## src/rtl/shifter_pkg.sv

```systemverilog
// Shared operation encoding and pipeline sizing helpers for pipelined_shifter.
// Build option SHIFTER_ROTATE_EN: when defined, op 11 rotates right; otherwise op 11 acts as SRL.
package shifter_pkg;

    typedef enum logic [1:0] {
        SH_SRL = 2'b00,
        SH_SRA = 2'b01,
        SH_SLL = 2'b10,
        SH_ROR = 2'b11
    } shift_op_e;

    function automatic int calc_levels(input int width);
        return $clog2(width);
    endfunction

    // Levels per register group; the final group may end up short or empty.
    function automatic int calc_levels_per_stage(input int width, input int stages);
        return (calc_levels(width) + stages - 1) / stages;
    endfunction

`ifdef SHIFTER_ROTATE_EN
    localparam bit ROT_SUPPORTED = 1'b1;
`else
    localparam bit ROT_SUPPORTED = 1'b0;
`endif

endpackage

```

## src/rtl/shift_level.sv

```systemverilog
// One logarithmic level of the barrel shifter: optionally moves data right by DIST,
// refilling the vacated MSBs with the fill bit or, when rotating, with the bits shifted out.
module shift_level #(
    parameter int WIDTH = 32,
    parameter int DIST  = 1
) (
    input  logic [WIDTH-1:0] data,
    input  logic             en,
    input  logic             fill,
    input  logic             rotate,
    output logic [WIDTH-1:0] result
);

    logic [DIST-1:0] upper;

    assign upper  = rotate ? data[DIST-1:0] : {DIST{fill}};
    assign result = en ? {upper, data[WIDTH-1:DIST]} : data;

endmodule

```

## src/rtl/pipelined_shifter.sv

```systemverilog
// Pipelined barrel shifter (SRL/SRA/SLL/ROR) with tag passthrough and valid/ready backpressure.
// Build option SHIFTER_ROTATE_EN (via shifter_pkg::ROT_SUPPORTED) enables the rotate wrap path.
module pipelined_shifter
    import shifter_pkg::*;
#(
    parameter int WIDTH  = 32,
    parameter int STAGES = 2,
    parameter int TAG_W  = 5
) (
    input  logic                     clk,
    input  logic                     rst_n,
    input  logic                     flush,
    input  logic                     in_valid,
    output logic                     in_ready,
    input  logic [WIDTH-1:0]         in_data,
    input  logic [$clog2(WIDTH)-1:0] in_amt,
    input  logic [1:0]               in_op,
    input  logic [TAG_W-1:0]         in_tag,
    output logic                     out_valid,
    input  logic                     out_ready,
    output logic [WIDTH-1:0]         out_data,
    output logic [TAG_W-1:0]         out_tag,
    output logic                     out_zero
);

    localparam int LEVELS = calc_levels(WIDTH);
    localparam int LPS    = calc_levels_per_stage(WIDTH, STAGES);

    logic adv;

    function automatic logic [WIDTH-1:0] bit_rev(input logic [WIDTH-1:0] d);
        logic [WIDTH-1:0] r;
        for (int i = 0; i < WIDTH; i++) r[i] = d[WIDTH-1-i];
        return r;
    endfunction

    assign adv      = !out_valid || out_ready;
    assign in_ready = adv;

    // Each amount bit is delayed only until the stage that consumes it.
    for (genvar k = 0; k < LEVELS; k++) begin : g_lvl
        localparam int SK = k / LPS;
        logic en;
        if (SK == 0) begin : g_direct
            assign en = in_amt[k];
        end else begin : g_delay
            logic [SK-1:0] dly;
            always_ff @(posedge clk) begin
                if (adv) begin
                    dly[0] <= in_amt[k];
                    for (int i = 1; i < SK; i++) dly[i] <= dly[i-1];
                end
            end
            assign en = dly[SK-1];
        end
    end

    for (genvar s = 0; s < STAGES; s++) begin : g_stage
        logic [WIDTH-1:0]        d_in;
        shift_op_e               op_in;
        logic [TAG_W-1:0]        tag_in;
        logic                    vld_in;
        logic                    vld_p;
        logic                    rot;
        logic [LPS:0][WIDTH-1:0] chain;

        // Stage input: operands (SLL pre-reversed) or the previous stage register
        if (s == 0) begin : g_src
            assign op_in  = shift_op_e'(in_op);
            assign d_in   = (op_in == SH_SLL) ? bit_rev(in_data) : in_data;
            assign tag_in = in_tag;
            assign vld_in = in_valid;
        end else begin : g_src
            assign op_in  = g_stage[s-1].g_reg.op_p;
            assign d_in   = g_stage[s-1].g_reg.data_p;
            assign tag_in = g_stage[s-1].g_reg.tag_p;
            assign vld_in = g_stage[s-1].vld_p;
        end

        assign rot      = ROT_SUPPORTED && (op_in == SH_ROR);
        assign chain[0] = d_in;

        for (genvar j = 0; j < LPS; j++) begin : g_lv
            localparam int K = s * LPS + j;
            if (K < LEVELS) begin : g_on
                shift_level #(
                    .WIDTH (WIDTH),
                    .DIST  (1 << K)
                ) u_level (
                    .data   (chain[j]),
                    .en     (g_lvl[K].en),
                    .fill   ((op_in == SH_SRA) && chain[j][WIDTH-1]),
                    .rotate (rot),
                    .result (chain[j+1])
                );
            end else begin : g_pass
                assign chain[j+1] = chain[j];
            end
        end

        always_ff @(posedge clk or negedge rst_n) begin
            if (!rst_n)     vld_p <= 1'b0;
            else if (flush) vld_p <= 1'b0;
            else if (adv)   vld_p <= vld_in;
        end

        // Stage register boundary
        if (s < STAGES - 1) begin : g_reg
            logic [WIDTH-1:0] data_p;
            shift_op_e        op_p;
            logic [TAG_W-1:0] tag_p;
            always_ff @(posedge clk) begin
                if (adv) begin
                    data_p <= chain[LPS];
                    op_p   <= op_in;
                    tag_p  <= tag_in;
                end
            end
        end else begin : g_out
            logic [WIDTH-1:0] res;
            logic [WIDTH-1:0] data_p;
            logic [TAG_W-1:0] tag_p;
            logic             zero_p;
            assign res = (op_in == SH_SLL) ? bit_rev(chain[LPS]) : chain[LPS];
            always_ff @(posedge clk or negedge rst_n) begin
                if (!rst_n) begin
                    data_p <= '0;
                    tag_p  <= '0;
                    zero_p <= 1'b1;
                end else if (adv) begin
                    data_p <= res;
                    tag_p  <= tag_in;
                    zero_p <= (res == '0);
                end
            end
        end
    end

    assign out_valid = g_stage[STAGES-1].vld_p;
    assign out_data  = g_stage[STAGES-1].g_out.data_p;
    assign out_tag   = g_stage[STAGES-1].g_out.tag_p;
    assign out_zero  = g_stage[STAGES-1].g_out.zero_p;

endmodule

```

## config.mk

```make
export PLATFORM = asap7
export DESIGN_NAME = pipelined_shifter
export DESIGN_NICKNAME = d
export VERILOG_FILES = /design/src/rtl/shifter_pkg.sv /design/src/rtl/shift_level.sv /design/src/rtl/pipelined_shifter.sv
export SDC_FILE = /design/constraint.sdc
export NUM_CORES = 1
export LEC_CHECK = 0
export ABC_AREA = 1
export BUFFER_PORTS_ARGS = -buffer_cell BUFx2_ASAP7_75t_R
export CORE_ASPECT_RATIO = 1.2
export CORE_MARGIN = 2
export CORE_UTILIZATION = 40
export CORNER = BC
export DETAILED_ROUTE_END_ITERATION = 10
export GPL_ROUTABILITY_DRIVEN = 0
export PLACE_DENSITY = 0.63
export SLEW_MARGIN = 25
export SYNTH_ARGS = -nofsm -noshare
export SYNTH_HDL_FRONTEND = slang
export SYNTH_SLANG_ARGS = --single-unit
```

## constraint.sdc

```tcl
# times in ps, capacitances in fF
create_clock -name clk -period 458 [get_ports clk]
set_input_delay 45.8 -clock clk [delete_from_list [all_inputs] [get_ports clk]]
set_output_delay 45.8 -clock clk [all_outputs]
set_load 1 [all_outputs]
```

## asap7_excerpts/config.mk

```make
# Some lines of asap7/config.mk
# The design's config.mk overrides what is set with ?=.
export DONT_USE_CELLS          = *x1p*_ASAP7* *xp*_ASAP7*
export DONT_USE_CELLS          += SDF* ICG*
export IO_PLACER_H             ?= M4
export IO_PLACER_V             ?= M5
export PLACE_DENSITY ?= 0.60
export MIN_ROUTING_LAYER       ?= M2
export MIN_CLK_ROUTING_LAYER   ?= M4
export MAX_ROUTING_LAYER       ?= M7
```

## asap7_excerpts/tech.lef

```lef
# Some lines of asap7/lef/asap7_tech_1x_201209.lef
LAYER M1
  TYPE ROUTING ;
  DIRECTION VERTICAL ;
  PITCH 0.036 ;
  WIDTH 0.018 ;
END M1
LAYER M2
  TYPE ROUTING ;
  DIRECTION HORIZONTAL ;
  WIDTH 0.018 ;
  PITCH 0.045 0.036 ;
END M2
LAYER M3
  TYPE ROUTING ;
  DIRECTION VERTICAL ;
  PITCH 0.036 ;
  WIDTH 0.018 ;
END M3
LAYER M4
  TYPE ROUTING ;
  DIRECTION HORIZONTAL ;
  PITCH 0.048 ;
  WIDTH 0.024 ;
END M4
LAYER M5
  TYPE ROUTING ;
  DIRECTION VERTICAL ;
  PITCH 0.048 ;
  WIDTH 0.024 ;
END M5
LAYER M6
  TYPE ROUTING ;
  DIRECTION HORIZONTAL ;
  PITCH 0.064 ;
  WIDTH 0.032 ;
END M6
LAYER M7
  TYPE ROUTING ;
  DIRECTION VERTICAL ;
  PITCH 0.064 ;
  WIDTH 0.032 ;
  TYPE ROUTING ;
  DIRECTION VERTICAL ;
END M7
# Some lines of asap7/lef/asap7sc7p5t_28_R_1x_220121a.lef
SITE asap7sc7p5t
  CLASS CORE ;
  SIZE 0.054 BY 0.270 ;
END asap7sc7p5t
```

## asap7_excerpts/setRC.tcl

```tcl
# Some lines of asap7/setRC.tcl
# kohm/um and fF/um, for estimates until the routed wires are extracted.
set_layer_rc -layer M2 -resistance 4.62311E-02 -capacitance 1.84542E-01
set_layer_rc -layer M3 -resistance 3.63251E-02 -capacitance 1.53955E-01
set_layer_rc -layer M4 -resistance 2.03083E-02 -capacitance 1.89434E-01
set_layer_rc -layer M5 -resistance 1.93005E-02 -capacitance 1.71593E-01
set_layer_rc -layer M6 -resistance 1.18619E-02 -capacitance 1.76146E-01
set_layer_rc -layer M7 -resistance 1.25311E-02 -capacitance 1.47030E-01
set_wire_rc -signal -resistance 3.23151E-02 -capacitance 1.73323E-01
set_wire_rc -clock -resistance 5.13971E-02 -capacitance 1.44549E-01
```

## asap7_excerpts/cells.lib

```liberty
/* An excerpt, not the whole library; the values are those that the flow read. Cells: for some kinds
   of gate, the type with the most total area after synthesis of the first run. It also covers part
   of the worst setup path after synthesis of the first run. Delay tables are given for some arcs of
   that path. Further tables are examples, with their first few index points only. Units and nominal
   conditions, the same in each file, are given once. Other cells, attributes and tables are
   omitted. */
/* asap7/lib/NLDM/asap7sc7p5t_AO_RVT_FF_nldm_211120.lib.gz */
library (asap7sc7p5t_AO_RVT_FF_nldm_211120) {
  delay_model : table_lookup;
  capacitive_load_unit (1,ff);
  leakage_power_unit : "1pW";
  time_unit : "1ps";
  voltage_unit : "1V";
  input_threshold_pct_fall : 50;
  input_threshold_pct_rise : 50;
  nom_temperature : 0;
  nom_voltage : 0.77;
  output_threshold_pct_fall : 50;
  output_threshold_pct_rise : 50;
  slew_lower_threshold_pct_fall : 10;
  slew_lower_threshold_pct_rise : 10;
  slew_upper_threshold_pct_fall : 90;
  slew_upper_threshold_pct_rise : 90;
  operating_conditions (PVT_0P77V_0C) {
    process : 1;
    temperature : 0;
    voltage : 0.77;
  }
  cell (AOI21x1_ASAP7_75t_R) {
    area : 0.11664;
    leakage_power () {
      value : 80.7926;
    }
    pin (Y) {
      direction : output;
      function : "(!A1 * !B) + (!A2 * !B)";
      max_capacitance : 23.04;
    }
    pin (A1) {
      direction : input;
      capacitance : 1.23979;
      rise_capacitance : 1.22328;
      fall_capacitance : 1.23979;
    }
    pin (A2) {
      direction : input;
      capacitance : 1.08977;
      rise_capacitance : 1.08884;
      fall_capacitance : 1.08977;
    }
    pin (B) {
      direction : input;
      capacitance : 1.24162;
      rise_capacitance : 1.24162;
      fall_capacitance : 1.23913;
    }
  }
}
/* asap7/lib/NLDM/asap7sc7p5t_SIMPLE_RVT_FF_nldm_211120.lib.gz */
library (asap7sc7p5t_SIMPLE_RVT_FF_nldm_250407) {
  lu_table_template (delay_template_7x7) {
    variable_1 : input_net_transition;
    variable_2 : total_output_net_capacitance;
  }
  power_lut_template (power_template_7x7) {
    variable_1 : input_transition_time;
    variable_2 : total_output_net_capacitance;
  }
  cell (NAND2x1_ASAP7_75t_R) {
    area : 0.08748;
    cell_leakage_power : 73.0228;
    leakage_power () {
      value : 73.0228;
    }
    pin (Y) {
      direction : output;
      function : "(!A) + (!B)";
      max_capacitance : 46.08;
      internal_power () {
        related_pin : "B";
        rise_power (power_template_7x7) {
          index_1 ("5, 10");
          index_2 ("0.72, 1.44");
          values ( \
            "0.258992, 0.283162", \
            "0.236216, 0.257186" \
          );
        }
      }
    }
    pin (A) {
      direction : input;
      capacitance : 1.07898;
      rise_capacitance : 1.07898;
      fall_capacitance : 1.04531;
    }
    pin (B) {
      direction : input;
      capacitance : 1.08055;
      rise_capacitance : 1.07894;
      fall_capacitance : 1.08055;
    }
  }
  cell (NOR2x1_ASAP7_75t_R) {
    area : 0.08748;
    pin (Y) {
      direction : output;
      function : "(!A * !B)";
      max_capacitance : 46.08;
      timing () {
        related_pin : "A";
        timing_sense : negative_unate;
        timing_type : combinational;
        cell_rise (delay_template_7x7) {
          index_1 ("5, 10, 20, 40, 80, 160, 320");
          index_2 ("0.72, 1.44, 2.88, 5.76, 11.52, 23.04, 46.08");
          values ( \
            "6.86443, 8.7756, 12.5136, 19.903, 34.6269, 64.0376, 122.84", \
            "8.09743, 10.0696, 13.8263, 21.2394, 35.9857, 65.4102, 124.214", \
            "9.68593, 12.0373, 16.2116, 23.694, 38.4751, 67.9067, 126.715", \
            "11.8207, 14.7139, 19.708, 28.227, 43.2802, 72.8003, 131.671", \
            "14.3046, 18.1744, 24.5239, 34.8944, 52.2046, 82.3969, 141.324", \
            "17.0951, 22.3245, 30.7872, 44.084, 65.2124, 100.05, 160.623", \
            "20.6172, 27.5904, 38.7637, 56.2782, 83.3718, 126.063, 195.986" \
          );
        }
      }
    }
    pin (A) {
      direction : input;
      capacitance : 1.08944;
      rise_capacitance : 1.05275;
      fall_capacitance : 1.08944;
    }
    pin (B) {
      direction : input;
      capacitance : 1.10419;
      rise_capacitance : 1.10419;
      fall_capacitance : 1.10223;
    }
  }
}
/* asap7/lib/NLDM/asap7sc7p5t_SEQ_RVT_FF_nldm_220123.lib */
library (asap7sc7p5t_SEQ_RVT_FF_nldm_220123) {
  lu_table_template (delay_template_7x7) {
    variable_1 : input_net_transition;
    variable_2 : total_output_net_capacitance;
  }
  power_lut_template (passive_power_template_7x1) {
    variable_1 : input_transition_time;
  }
  cell (DFFASRHQNx1_ASAP7_75t_R) {
    area : 0.37908;
    leakage_power () {
      value : 190.671;
    }
    pin (QN) {
      direction : output;
      function : "IQN";
      max_capacitance : 46.08;
    }
    pin (CLK) {
      direction : input;
      capacitance : 0.503152;
      rise_capacitance : 0.503152;
      fall_capacitance : 0.502958;
      internal_power () {
        when : "(!D * !RESETN * !SETN * !QN)";
        rise_power (passive_power_template_7x1) {
          index_1 ("5, 10, 20");
          values ( \
            "0.3345, 0.32966, 0.324972" \
          );
        }
      }
    }
    pin (D) {
      direction : input;
      capacitance : 0.623429;
      rise_capacitance : 0.623429;
      fall_capacitance : 0.620511;
    }
    pin (RESETN) {
      direction : input;
      capacitance : 0.802909;
      rise_capacitance : 0.802909;
      fall_capacitance : 0.800303;
    }
    pin (SETN) {
      direction : input;
      capacitance : 1.16446;
      rise_capacitance : 1.16211;
      fall_capacitance : 1.16446;
    }
    ff (IQN,IQNN) {
      clear : "!SETN";
      clocked_on : "CLK";
      next_state : "!D";
      preset : "!RESETN";
    }
  }
  cell (DFFHQNx1_ASAP7_75t_R) {
    area : 0.2916;
    pin (QN) {
      direction : output;
      function : "IQN";
      max_capacitance : 46.08;
      timing () {
        related_pin : "CLK";
        timing_sense : non_unate;
        timing_type : rising_edge;
        cell_fall (delay_template_7x7) {
          index_1 ("5, 10, 20, 40, 80, 160, 320");
          index_2 ("0.72, 1.44, 2.88, 5.76, 11.52, 23.04, 46.08");
          values ( \
            "32.221, 35.789, 41.5655, 50.4255, 65.2031, 92.4605, 145.878", \
            "33.746, 37.3171, 43.095, 51.954, 66.7169, 93.9906, 147.409", \
            "36.461, 40.0331, 45.8049, 54.6668, 69.46, 96.7046, 150.123", \
            "40.3932, 43.9543, 49.7248, 58.5865, 73.3693, 100.627, 154.045", \
            "45.564, 49.1282, 54.8955, 63.7651, 78.5317, 105.809, 159.231", \
            "52.3004, 55.8437, 61.6145, 70.4879, 85.2735, 112.537, 165.966", \
            "60.604, 64.1543, 69.9242, 78.7897, 93.5819, 120.861, 174.31" \
          );
        }
      }
    }
    pin (CLK) {
      direction : input;
      capacitance : 0.52201;
      rise_capacitance : 0.517449;
      fall_capacitance : 0.52201;
    }
    pin (D) {
      direction : input;
      capacitance : 0.62135;
      rise_capacitance : 0.62135;
      fall_capacitance : 0.619256;
    }
    ff (IQN,IQNN) {
      clocked_on : "CLK";
      next_state : "!D";
    }
  }
}
```

# The excerpt's cells in the synthesized netlist of the first run
# synth_cells_by_type
cell,n,total_area_um2
DFFASRHQNx1,40,15.163
NAND2x1,149,13.035
AOI21x1,104,12.131
DFFHQNx1,41,11.956
NOR2x1,93,8.136
other types (30),426,39.410
all cells,853,99.829

# Worst setup path after synthesis of the first run, arc by arc
# OpenSTA, ideal clock, no wires.
# synth_path_start
path_type,register -> register
launch_clk_at_ps,0.0
# synth_arcs
cell,arc,edge_in_out,input_slew_ps,load_cap_fF,arc_delay_ps
DFFHQNx1,CLK->QN,rise->fall,0.0,2.60,38.9
INVx2,A->Y,fall->rise,23.3,5.33,16.0
NOR2x1,B->Y,rise->fall,20.7,2.89,15.8
NAND3x2,A->Y,fall->rise,25.1,9.93,26.0
INVx4,A->Y,rise->fall,40.4,8.54,15.6
AOI21x1,B->Y,fall->rise,19.5,2.18,15.8
AOI21x1,A2->Y,rise->fall,20.4,1.70,10.7
NOR2x1,A->Y,fall->rise,16.7,1.08,10.3
NAND2x1,A->Y,rise->fall,12.6,1.09,7.7
NOR2x1,A->Y,fall->rise,9.5,1.08,9.0
NAND2x1,B->Y,rise->fall,10.7,1.08,7.2
OAI21x1,A2->Y,fall->rise,9.0,0.62,8.3
# synth_capture
t_arrival_ps,181.2
t_required_ps,443.0
setup_slack_ps,261.8

==> metrics.md, run 1 <==
| Metric | Value |
|---|---|
| Status | `finished clean` |
| # diodes | `0` |
| Pre-antenna DRT Iters | `4` |
| Hold Crit Start | `in_amt[3]` |
| Distinct cell type count after synthesis | `35` |
| Clock tree buffer depth | `2` |
| Crit path DAT | `roughly 370 ps` |
| Clock transition at path regs | `22 ps` |
| Synth area leader | `DFFASRHQNx1` |
| Seq/Total Area, Yosys | `0.272` |
| Wire length on M3 | `1000 um` |
| Wl on M2 | `852 um` |
| Final net count | `987` |
| Syn Inst Count | `853` |
| Vias after detailed routing | `roughly 7k` |
| Yosys top cell area share | `0.152` |
| Routed wl M4 | `about 130 um` |
| Synth Warn # | `1` |
| Hold path cells | `2` |
| Critical Path RT | `494 ps` |
| Synth Register Bits | `between 80 and 90` |
| CTS tree | `built` |
| Hold_buf cts | `0` |
| Share of layout cells above drive strength 1 | `0.208` |
| Startpoint Class | `flop` |
| Layout Utilization | `0.444` |
| Asr flop ratio synth | `0.494` |
| Maximum vdd drop | `~3200 uV` |
| Clk_skew | `4.13 ps` |
| Final slew viol count | `0` |
| Post-synth top flop | `DFFHQNx1` |
| P per Cell Area | `8140 mW/mm^2` |
| # setup viols final | `0` |
| Boundary Pins | `a little under 90` |
| Initial DRC count | `between 150 and 200` |
| Total clock sinks | `81` |
| RSZ-0062 raised after global routing | `no` |
| Placeable Area | `244 sq um` |
| Routed Antenna Nets | `0` |
| Port bufs | `88` |
| CP max FO | `35` |
| Hold slack final | `about 8.1 ps` |
| Starting Density | `0.409` |
| Final worst slack | `~120 ps` |
| Post-CTS Resized | `0` |
| Hold Path Class | `in -> reg` |
| Worst Reg2Reg Path Length in Cells | `9` |
| Max layer used | `M5` |
| Post-CTS Setup Bufs | `0` |
| Critical path's top delay family | `simple AND/OR/NAND/NOR gates` |
| First-pass GRT wire length | `approximately 3300 um` |
| Syn_area_per_cell | `0.117 sq um` |
| Max_cap viols | `0` |
| GR Overflow Total | `0` |
| Critical Path Slowest Stage Cell | `INVx2` |
| Design area | `109 sq um` |
| DIE AREA | `392 sq um` |
| Post-detail-place hpwl | `1660 um` |
| Crit path buffers/inverters | `1` |
| Placement Cell Area | `106 sq um` |
| Final Hold Fails | `0` |
| Tightest Pin Transition | `206 ps` |
| # rows | `63` |
| H-tree levels | `3` |
| Rel. slew slack | `0.357` |
| Post-Route WL | `2040 um` |
| Reg-to-reg startpoint | `g_stage[0].g_reg.op_p[0]` |
| Most frequent CP cell | `NAND2x1` |
| Crit path from | `g_stage[0].g_reg.op_p[0]` |
| Worst-Skew Late Latency | `50 ps` |
| Worst path depth | `9` |
| Fin crit share | `0.739` |
| Final setup TNS | `0 ps` |
| Area contributors post-synth | `DFFASRHQNx1 (15%), NAND2x1 (13%), AOI21x1 (12%), DFFHQNx1 (12%), AO21x1 (9.0%)` |
| Max incr delay on CP | `between 80 and 90 ps` |
| Routed WL per cell | `1.91 um` |
| Final Critical Period | `approximately 340 ps` |
| Leak pwr | `58.3 nW` |
| Dpl ws | `129 ps` |
| Die Ht | `21.3 um` |
| Layout area overhead | `8.76%` |
| Post-synthesis instance area | `99.8 sq um` |
| Number of global-route vias before repair | `roughly 6.4k` |
| Setup crit end kind | `flop` |
| CTS root buf | `BUFx4` |
| Die Width | `18.4 um` |
| GR Util All Layers | `0.0635` |
| CP Class | `reg -> reg` |
| CP cell instances | `NAND2x2, INVx2, NAND2x1, OAI21x1, NOR3x1, NAND2x1, NOR2x1, NAND2x1, OAI21x1` |
| Vias per inst | `~6.5` |
| CTS buffer count | `9` |
| Largest net degree at the start of global routing | `64` |
| DRC | `0` |
| Fmax | `2950 MHz` |
worst reg2reg max path: cells and delay by family (launching register included):
family,cells,stage delay (ps)
buffers and inverters,1,97
flip-flops,1,54
AND/OR/NAND/NOR,6,149
AO/OA/AOI/OAI,2,26
registers in the layout, summed over array words and instances, names as in the netlist:
signal                cells
g_stage.g_reg.data_p     32
out_data                 32
g_stage.g_reg.tag_p       5
out_tag                   5
g_lvl.en                  2
g_stage.g_reg.op_p        2
g_stage.vld_p             1
out_valid                 1
out_zero                  1
cell usage in the layout (no fill, tap or decap), types with 9 or more instances in the layout:
cell,netlist,final
INVx1,78,78
DFFASRHQNx1,40,40
BUFx2,33,89
AOI22x1,27,27
AO21x1,103,103
NAND2x1,149,149
BUFx4,1,9
DFFHQNx1,41,41
OAI21x1,51,51
AND2x2,33,33
OA21x2,26,26
TIEHIx1,1,40
NOR2x1,93,92
AOI21x1,104,104
synth_stat cells (26+ instances only):
library cell    n
DFFASRHQNx1    40
INVx1          78
AO21x1        103
OA21x2         26
OAI21x1        51
BUFx2          33
DFFHQNx1       41
AOI22x1        27
NOR2x1         93
AOI21x1       104
NAND2x1       149
AND2x2         33
logic make-up (layout without fill, tap and decap cells):
| kind of cell | Yosys count | count (layout) | share of synthesized area |
|---|---|---|---|
| and+or+nand+nor | 307 | 307 | 0.282 |
| other | 1 | 40 | 0.000438 |
| DFF | 81 | 81 | 0.272 |
| buffers and inverters | 147 | 198 | 0.101 |
| AOI/OAI and AO/OA | 317 | 317 | 0.345 |
cell type report:
cell class / instances / area (sq um)
fillers: 1329 / 136
multi-input cells: 624 / 62.7
flip-flops and latches: 81 / 27.1
repair buffers: 97 / 7.26
inverters: 85 / 3.88
well taps: 126 / 3.67
clock buffers: 12 / 1.87
tie cells: 40 / 1.75
clock inverters: 4 / 0.365
routing by layer:
| metal | up-vias | global-route usage |
|---|---|---|
| M7 | - | 0 |
| M6 | 0 | 0 |
| M5 | 0 | 0.0169 |
| M4 | 36 | 0.0174 |
| M3 | 242 | 0.127 |
| M2 | 3755 | 0.147 |
| M1 | 2911 | - |
final timing paths:
| check | end | slack (ps) |
|---|---|---|
| max | out_zero | 119 |
| min | g_lvl[3].en | 8 |
| max reg2reg | out_zero | 119 |
| min reg2reg | g_stage[0].g_reg.data_p[6] | 38 |
| max in group asynchronous | out_zero | 387 |
| min in group asynchronous | out_data[12] | 16 |
stage by stage:
| stage | power (mW) | instances |
|---|---|---|
| 2_1_floorplan | 0.621 | 892 |
| 3_3_place_gp | 0.678 | 1053 |
| 3_5_place_dp | 0.680 | 1053 |
| 4_1_cts | 0.891 | 1069 |
| 5_1_grt | 0.918 | 1069 |
| 6_report | 0.884 | 1069 |
report_power, final:
part	internal (mW)	total, mW	switching [mW]
registers	0.288	0.315	0.0270
logic	0.143	0.354	0.211
clock network	0.113	0.215	0.102
total	0.545	0.884	0.339
(Power assumes the default switching activity.)
==> inputs of run 2 (changes only) <==
Settings changed: PLACE_DENSITY 0.63 to 0.65.
Clock period 458 ps to 290 ps, I/O delays scaled along.
==> run 2 against run 1 <==
  * Clock skew grew 0.23 ps
  * Design area up 1.3%
  * Routed wire length up 1.5%
  * Highest routed layer unchanged
==> metrics.md, run 2 (same netlist as run 1, synthesis figures left out) <==
| Metric | Value |
|---|---|
| Startpoint Class | `flop` |
| Worst-Skew Late Latency | `49 ps` |
| Clk_skew | `around 4.4 ps` |
| Placement Cell Area | `108 sq um` |
| Reg-to-reg startpoint | `g_lvl[4].en` |
| Placeable Area | `244 sq um` |
| Final net count | `between 1k and 1.5k` |
| # diodes | `0` |
| Routed WL per cell | `about 1.9 um` |
| Status | `finished clean` |
| Share of layout cells above drive strength 1 | `0.226` |
| Tightest Pin Transition | `133 ps` |
| Routed Antenna Nets | `0` |
| Placed Cells | `between 1k and 1.5k` |
| Fmax | `between 4000 and 5000 MHz` |
| Boundary Pins | `roughly 90` |
| Die Ht | `between 20 and 25 um` |
| CTS buffer count | `9` |
| Hold Path Class | `in -> async` |
| Fin crit share | `0.860` |
| Critical Path RT | `261 ps` |
| Tot Pwr | `1.32 mW` |
| Layout area overhead | `10.2%` |
| Setup crit end kind | `output pin` |
| R2R Setup Slk | `between 40 and 50 ps` |
| Clock tree buffer depth | `2` |
| Starting Density | `0.409` |
| Final Hold Fails | `0` |
| Post-CTS Resized | `0` |
| Final setup TNS | `0 ps` |
| Final slew viol count | `0` |
| RSZ-0062 raised after global routing | `no` |
| P per Cell Area | `12000 mW/mm^2` |
| Rel. slew slack | `0.583` |
| Post-detail-place hpwl | `1690 um` |
| # rows | `63` |
| Post-CTS Setup Bufs | `0` |
| Final Critical Period | `249 ps` |
| Clock transition at path regs | `20 ps` |
| CP max FO | `16` |
| Max_cap viols | `0` |
| # setup viols final | `0` |
| Most frequent cells in the layout | `NAND2x1 (149), AOI21x1 (104), AO21x1 (103)` |
| Die Width | `18.4 um` |
| Crit path DAT | `220 ps` |
| CP Class | `reg -> out` |
| Worst Reg2Reg Path Length in Cells | `11` |
| Maximum vdd drop | `4030 uV` |
| Commonest non-fill, non-tap cell in the layout | `NAND2x1` |
| H-tree levels | `3` |
| Post-Route WL | `2070 um` |
| GR Util All Layers | `0.0640` |
| GR Overflow Total | `0` |
| Initial DRC count | `approximately 150` |
| Pre-antenna DRT Iters | `3` |
| Number of global-route vias before repair | `6399` |
| Non-Filler Instances | `1091` |
| Dpl ws | `roughly 55 ps` |
| CTS root buf | `BUFx4` |
| Largest net degree at the start of global routing | `45` |
| CTS tree | `built` |
| Reg2reg end | `out_zero` |
| DIE AREA | `392 sq um` |
| Vias per inst | `6.50` |
| Design area | `110 sq um` |
| Vias after detailed routing | `7093` |
| Total clock sinks | `81` |
| Leak pwr | `59.5 nW` |
| Fillcell total | `1364` |
| Port bufs | `slightly below 90` |
| Final worst slack | `40.7 ps` |
| First-pass GRT wire length | `3330 um` |
| DRC | `0` |
==> run 2: changes by cell type in the layout (fill, tap and decap cells not counted), sizes merged <==
cell,before,now
BUF,109,131
==> run 2: what timing repair did <==
| item | in CTS | in global routing |
|---|---|---|
| hold buffers | 9 | 0 |
| endpoints found under the hold margin | 9 | 0 |
| endpoints found under the setup margin | 0 | 0 |
==> run 2: worst max path at each step <==
stage / slack [ps] / from / depth (start not counted) / to
6_report: 41 / out_valid / 4 / in_ready
5_1_grt: 29 / out_valid / 4 / in_ready
4_1_cts: 37 / out_valid / 4 / in_ready
3_5_place_dp: 55 / in_op[0] / 11 / g_stage[0].g_reg.data_p[0]
3_3_place_gp: 58 / in_op[0] / 11 / g_stage[0].g_reg.data_p[0]
2_1_floorplan: 94 / g_stage[0].g_reg.op_p[1] / 11 / out_zero
==> run 2: cell type report <==
cell class | count | area (sq um) | share of cell area
clock buffers | 12 | 1.18 | 0.0107
tie cells | 40 | 1.75 | 0.0159
repair buffers | 119 | 9.40 | 0.0855
multi-input cells | 624 | 62.7 | 0.570
inverters | 85 | 3.88 | 0.0353
clock inverters | 4 | 0.350 | 0.00318
flip-flops and latches | 81 | 27.1 | 0.246
well taps | 126 | 3.67 | 0.0334
==> run 2: stage by stage <==
step           hold slack [ps]   util
2_1_floorplan             3.21      -
6_report                 0.390  0.450
5_1_grt                   1.21  0.450
4_1_cts                   1.56  0.450
3_5_place_dp              36.7  0.441
3_3_place_gp              37.1  0.441
==> run 2: per-layer routing <==
metal	global-route usage	routed length, um	up-vias
M5	0.0171	62	0
M7	0	0	-
M4	0.0186	127	45
M1	-	-	2955
M6	0	0	0
M2	0.143	840	3851
M3	0.132	1040	242
==> run 2: power breakdown <==
| part | internal [mW] | switching [mW] |
|---|---|---|
| Sequential | 0.455 | 0.0432 |
| Clock | 0.100 | 0.154 |
| Combinational | 0.228 | 0.335 |
==> run 2: worst max-delay path, stage by stage, from the launching register on <==
cell and delay (ps):
DFFASRHQNx1 50, NOR2x2 30, INVx1 38, BUFx3 31, BUFx2 19
==> inputs of run 3 (changes only) <==
--- a/config.mk
+++ b/config.mk
@@ -11,3 +11,3 @@
 export CORE_MARGIN = 2
-export CORE_UTILIZATION = 40
+export CORE_UTILIZATION = 45
 export CORNER = BC
@@ -15,3 +15,3 @@
 export GPL_ROUTABILITY_DRIVEN = 0
-export PLACE_DENSITY = 0.65
+export PLACE_DENSITY = 0.71
 export SLEW_MARGIN = 25
--- a/constraint.sdc
+++ b/constraint.sdc
@@ -4,2 +4,2 @@
 set_output_delay 29 -clock clk [all_outputs]
-set_load 1 [all_outputs]
+set_load 5 [all_outputs]
==> run 3 against run 2 <==
  * Clock skew down 1.2 ps
  * Highest routed layer unchanged
  * Clock power grew 4%
  * Flip-flop and latch count stayed put
  * Critical path type unchanged
  * Critical path depth down 1
  * Design area fell by 0.13%
  * Via count up 0.13%
  * Critical endpoint unchanged
  * Register-to-register slack gained 3 ps
  * Routed wire length shrank 4.8%
  * Combinational power grew 8.5%
==> metrics.md, run 3 (same netlist as run 1, synthesis figures left out) <==
| Metric | Value |
|---|---|
| Sequential power share | `0.363` |
| Initial DRC count | `approximately 140` |
| Crit path DAT | `216 ps` |
| Placeable Area | `215 sq um` |
| Final Hold Fails | `0` |
| Post-detail-place hpwl | `1610 um` |
| Most frequent cells in the layout | `NAND2x1 (149), AOI21x1 (104), AO21x1 (103)` |
| Tot Pwr | `1.38 mW` |
| Starting Density | `0.464` |
| Status | `finished clean` |
| Register area | `27.1 sq um` |
| Hold Path Class | `in -> async` |
| DRC | `0` |
| CTS tree | `built` |
| Final slew viol count | `0` |
| Routed wl M4 | `about 130 um` |
| P per Cell Area | `12500 mW/mm^2` |
| Routed Antenna Nets | `0` |
| Clock share of power | `0.193` |
| Final setup TNS | `0 ps` |
| Fillcell total | `1232` |
| Final Critical Period | `245 ps` |
| Number of global-route vias before repair | `6402` |
| Final net count | `1008` |
| Sw Share | `0.414` |
| CTS buffer count | `9` |
| H-tree levels | `3` |
| Leak pwr | `just under 60 nW` |
| Clock tree buffer depth | `2` |
| Post-Route WL | `around 2000 um` |
| Pre-antenna DRT Iters | `3` |
| R2R Setup Slk | `49 ps` |
| Wire length on M3 | `991 um` |
| Critical Path RT | `261 ps` |
| Layout area overhead | `10.1%` |
| Vias after detailed routing | `7102` |
| Maximum vdd drop | `3040 uV` |
| Boundary Pins | `89` |
| Fmax | `4080 MHz` |
| Reg2reg end | `out_zero` |
| Post-CTS Resized | `0` |
| Sw power | `571 uW` |
| Gate power share | `0.444` |
| Vias per inst | `6.56` |
| # rows | `between 50 and 60` |
| Commonest non-fill, non-tap cell in the layout | `NAND2x1` |
| First-pass GRT wire length | `~3200 um` |
| DIE AREA | `~360 sq um` |
| Reg-to-reg startpoint | `g_lvl[3].en` |
| # diodes | `0` |
| Post-CTS Setup Bufs | `0` |
| CTS root buf | `BUFx4` |
| Multi-input logic area | `62.7 sq um` |
| Port bufs | `88` |
| Non-Filler Instances | `around 1.1k` |
| # setup viols final | `0` |
| Hold_buf cts | `9` |
| Die Width | `about 18 um` |
| Clock transition at path regs | `19 ps` |
| Max_cap viols | `0` |
| Startpoint Class | `flop` |
| Rel. slew slack | `0.566` |
| Placed Cells | `about 1.1k` |
| Crit path from | `out_valid` |
| Fin crit share | `0.845` |
| Worst-Skew Late Latency | `48 ps` |
| Tightest Pin Transition | `139 ps` |
| CP max FO | `21` |
| GR Util All Layers | `0.0678` |
| Max layer used | `M5` |
| Share of layout cells above drive strength 1 | `0.224` |
| Critical path endpoint | `in_ready` |
| Setup crit end kind | `output pin` |
| Largest net degree at the start of global routing | `45` |
| P_int | `just over 800 uW` |
| Clk_skew | `3.19 ps` |
| Total clock sinks | `81` |
| GR Overflow Total | `0` |
| Wl on M2 | `796 um` |
| Worst Reg2Reg Path Length in Cells | `11` |
| Die Ht | `slightly above 20 um` |
| CP Class | `reg -> out` |
| RSZ-0062 raised after global routing | `no` |
| Routed WL per cell | `1.82 um` |
## run 3: cell count changes in the layout (fill, tap and decap cells not counted)
cell / delta
INVx1: +1
BUFx3: -2
BUFx8: +2
INVx6: -1
BUFx2: -1
BUFx6f: +1
INVx4: -1
## run 3: layout make-up
class / instances / area share
repair buffers: 118 / 0.0853
clock buffers: 13 / 0.0133
well taps: 118 / 0.0313
tie cells: 40 / 0.0159
inverters: 85 / 0.0353
clock inverters: 3 / 0.00173
multi-input cells: 624 / 0.570
flip-flops and latches: 81 / 0.247
## run 3: metal layers
metal,track usage,vias up
M1,-,2953
M2,0.154,3860
M3,0.139,245
M4,0.0189,44
M5,0.0163,0
M6,0,0
M7,0,-
## run 3: critical path: stages, from the launching register on
cell and delay (ps):
DFFASRHQNx1 50, NOR2x2 36, INVx1 40, BUFx2 28
## run 3: power groups by stage
stage | Combinational [mW] | Clock (mW) | Sequential, mW
5_1_grt | 0.644 | 0.279 | 0.503
2_1_floorplan | 0.528 | 0 | 0.504
3_3_place_gp | 0.609 | 0 | 0.512
6_report | 0.611 | 0.266 | 0.500
3_5_place_dp | 0.612 | 0 | 0.512
4_1_cts | 0.616 | 0.268 | 0.501
## run 3: worst min path at each step
stage,from,endpoint,slack [ps],cells after the start
finish,rst_n,out_data[17],0.8,1
global route,in_tag[2],g_stage[0].g_reg.tag_p[2],2,3
CTS,in_op[1],g_stage[0].g_reg.op_p[1],2,2
global placement,g_stage[0].g_reg.data_p[6],g_stage[0].g_reg.data_p[6],37,1
detailed placement,g_stage[0].g_reg.data_p[6],g_stage[0].g_reg.data_p[6],37,1
floorplan,rst_n,out_zero,3,0
## run 3: metrics by stage
| stage | hold WS [ps] | area [sq um] | util | setup slack, ps |
|---|---|---|---|---|
| after floorplan | 3.21 | 102 | - | 93.8 |
| after global placement | 36.9 | 108 | 0.500 | 59.6 |
| after detailed placement | 36.7 | 108 | 0.500 | 58.4 |
| after CTS | 2.27 | 110 | 0.511 | 51.3 |
| after global routing | 1.66 | 110 | 0.511 | 35.2 |
| final | 0.830 | 110 | 0.511 | 45.0 |
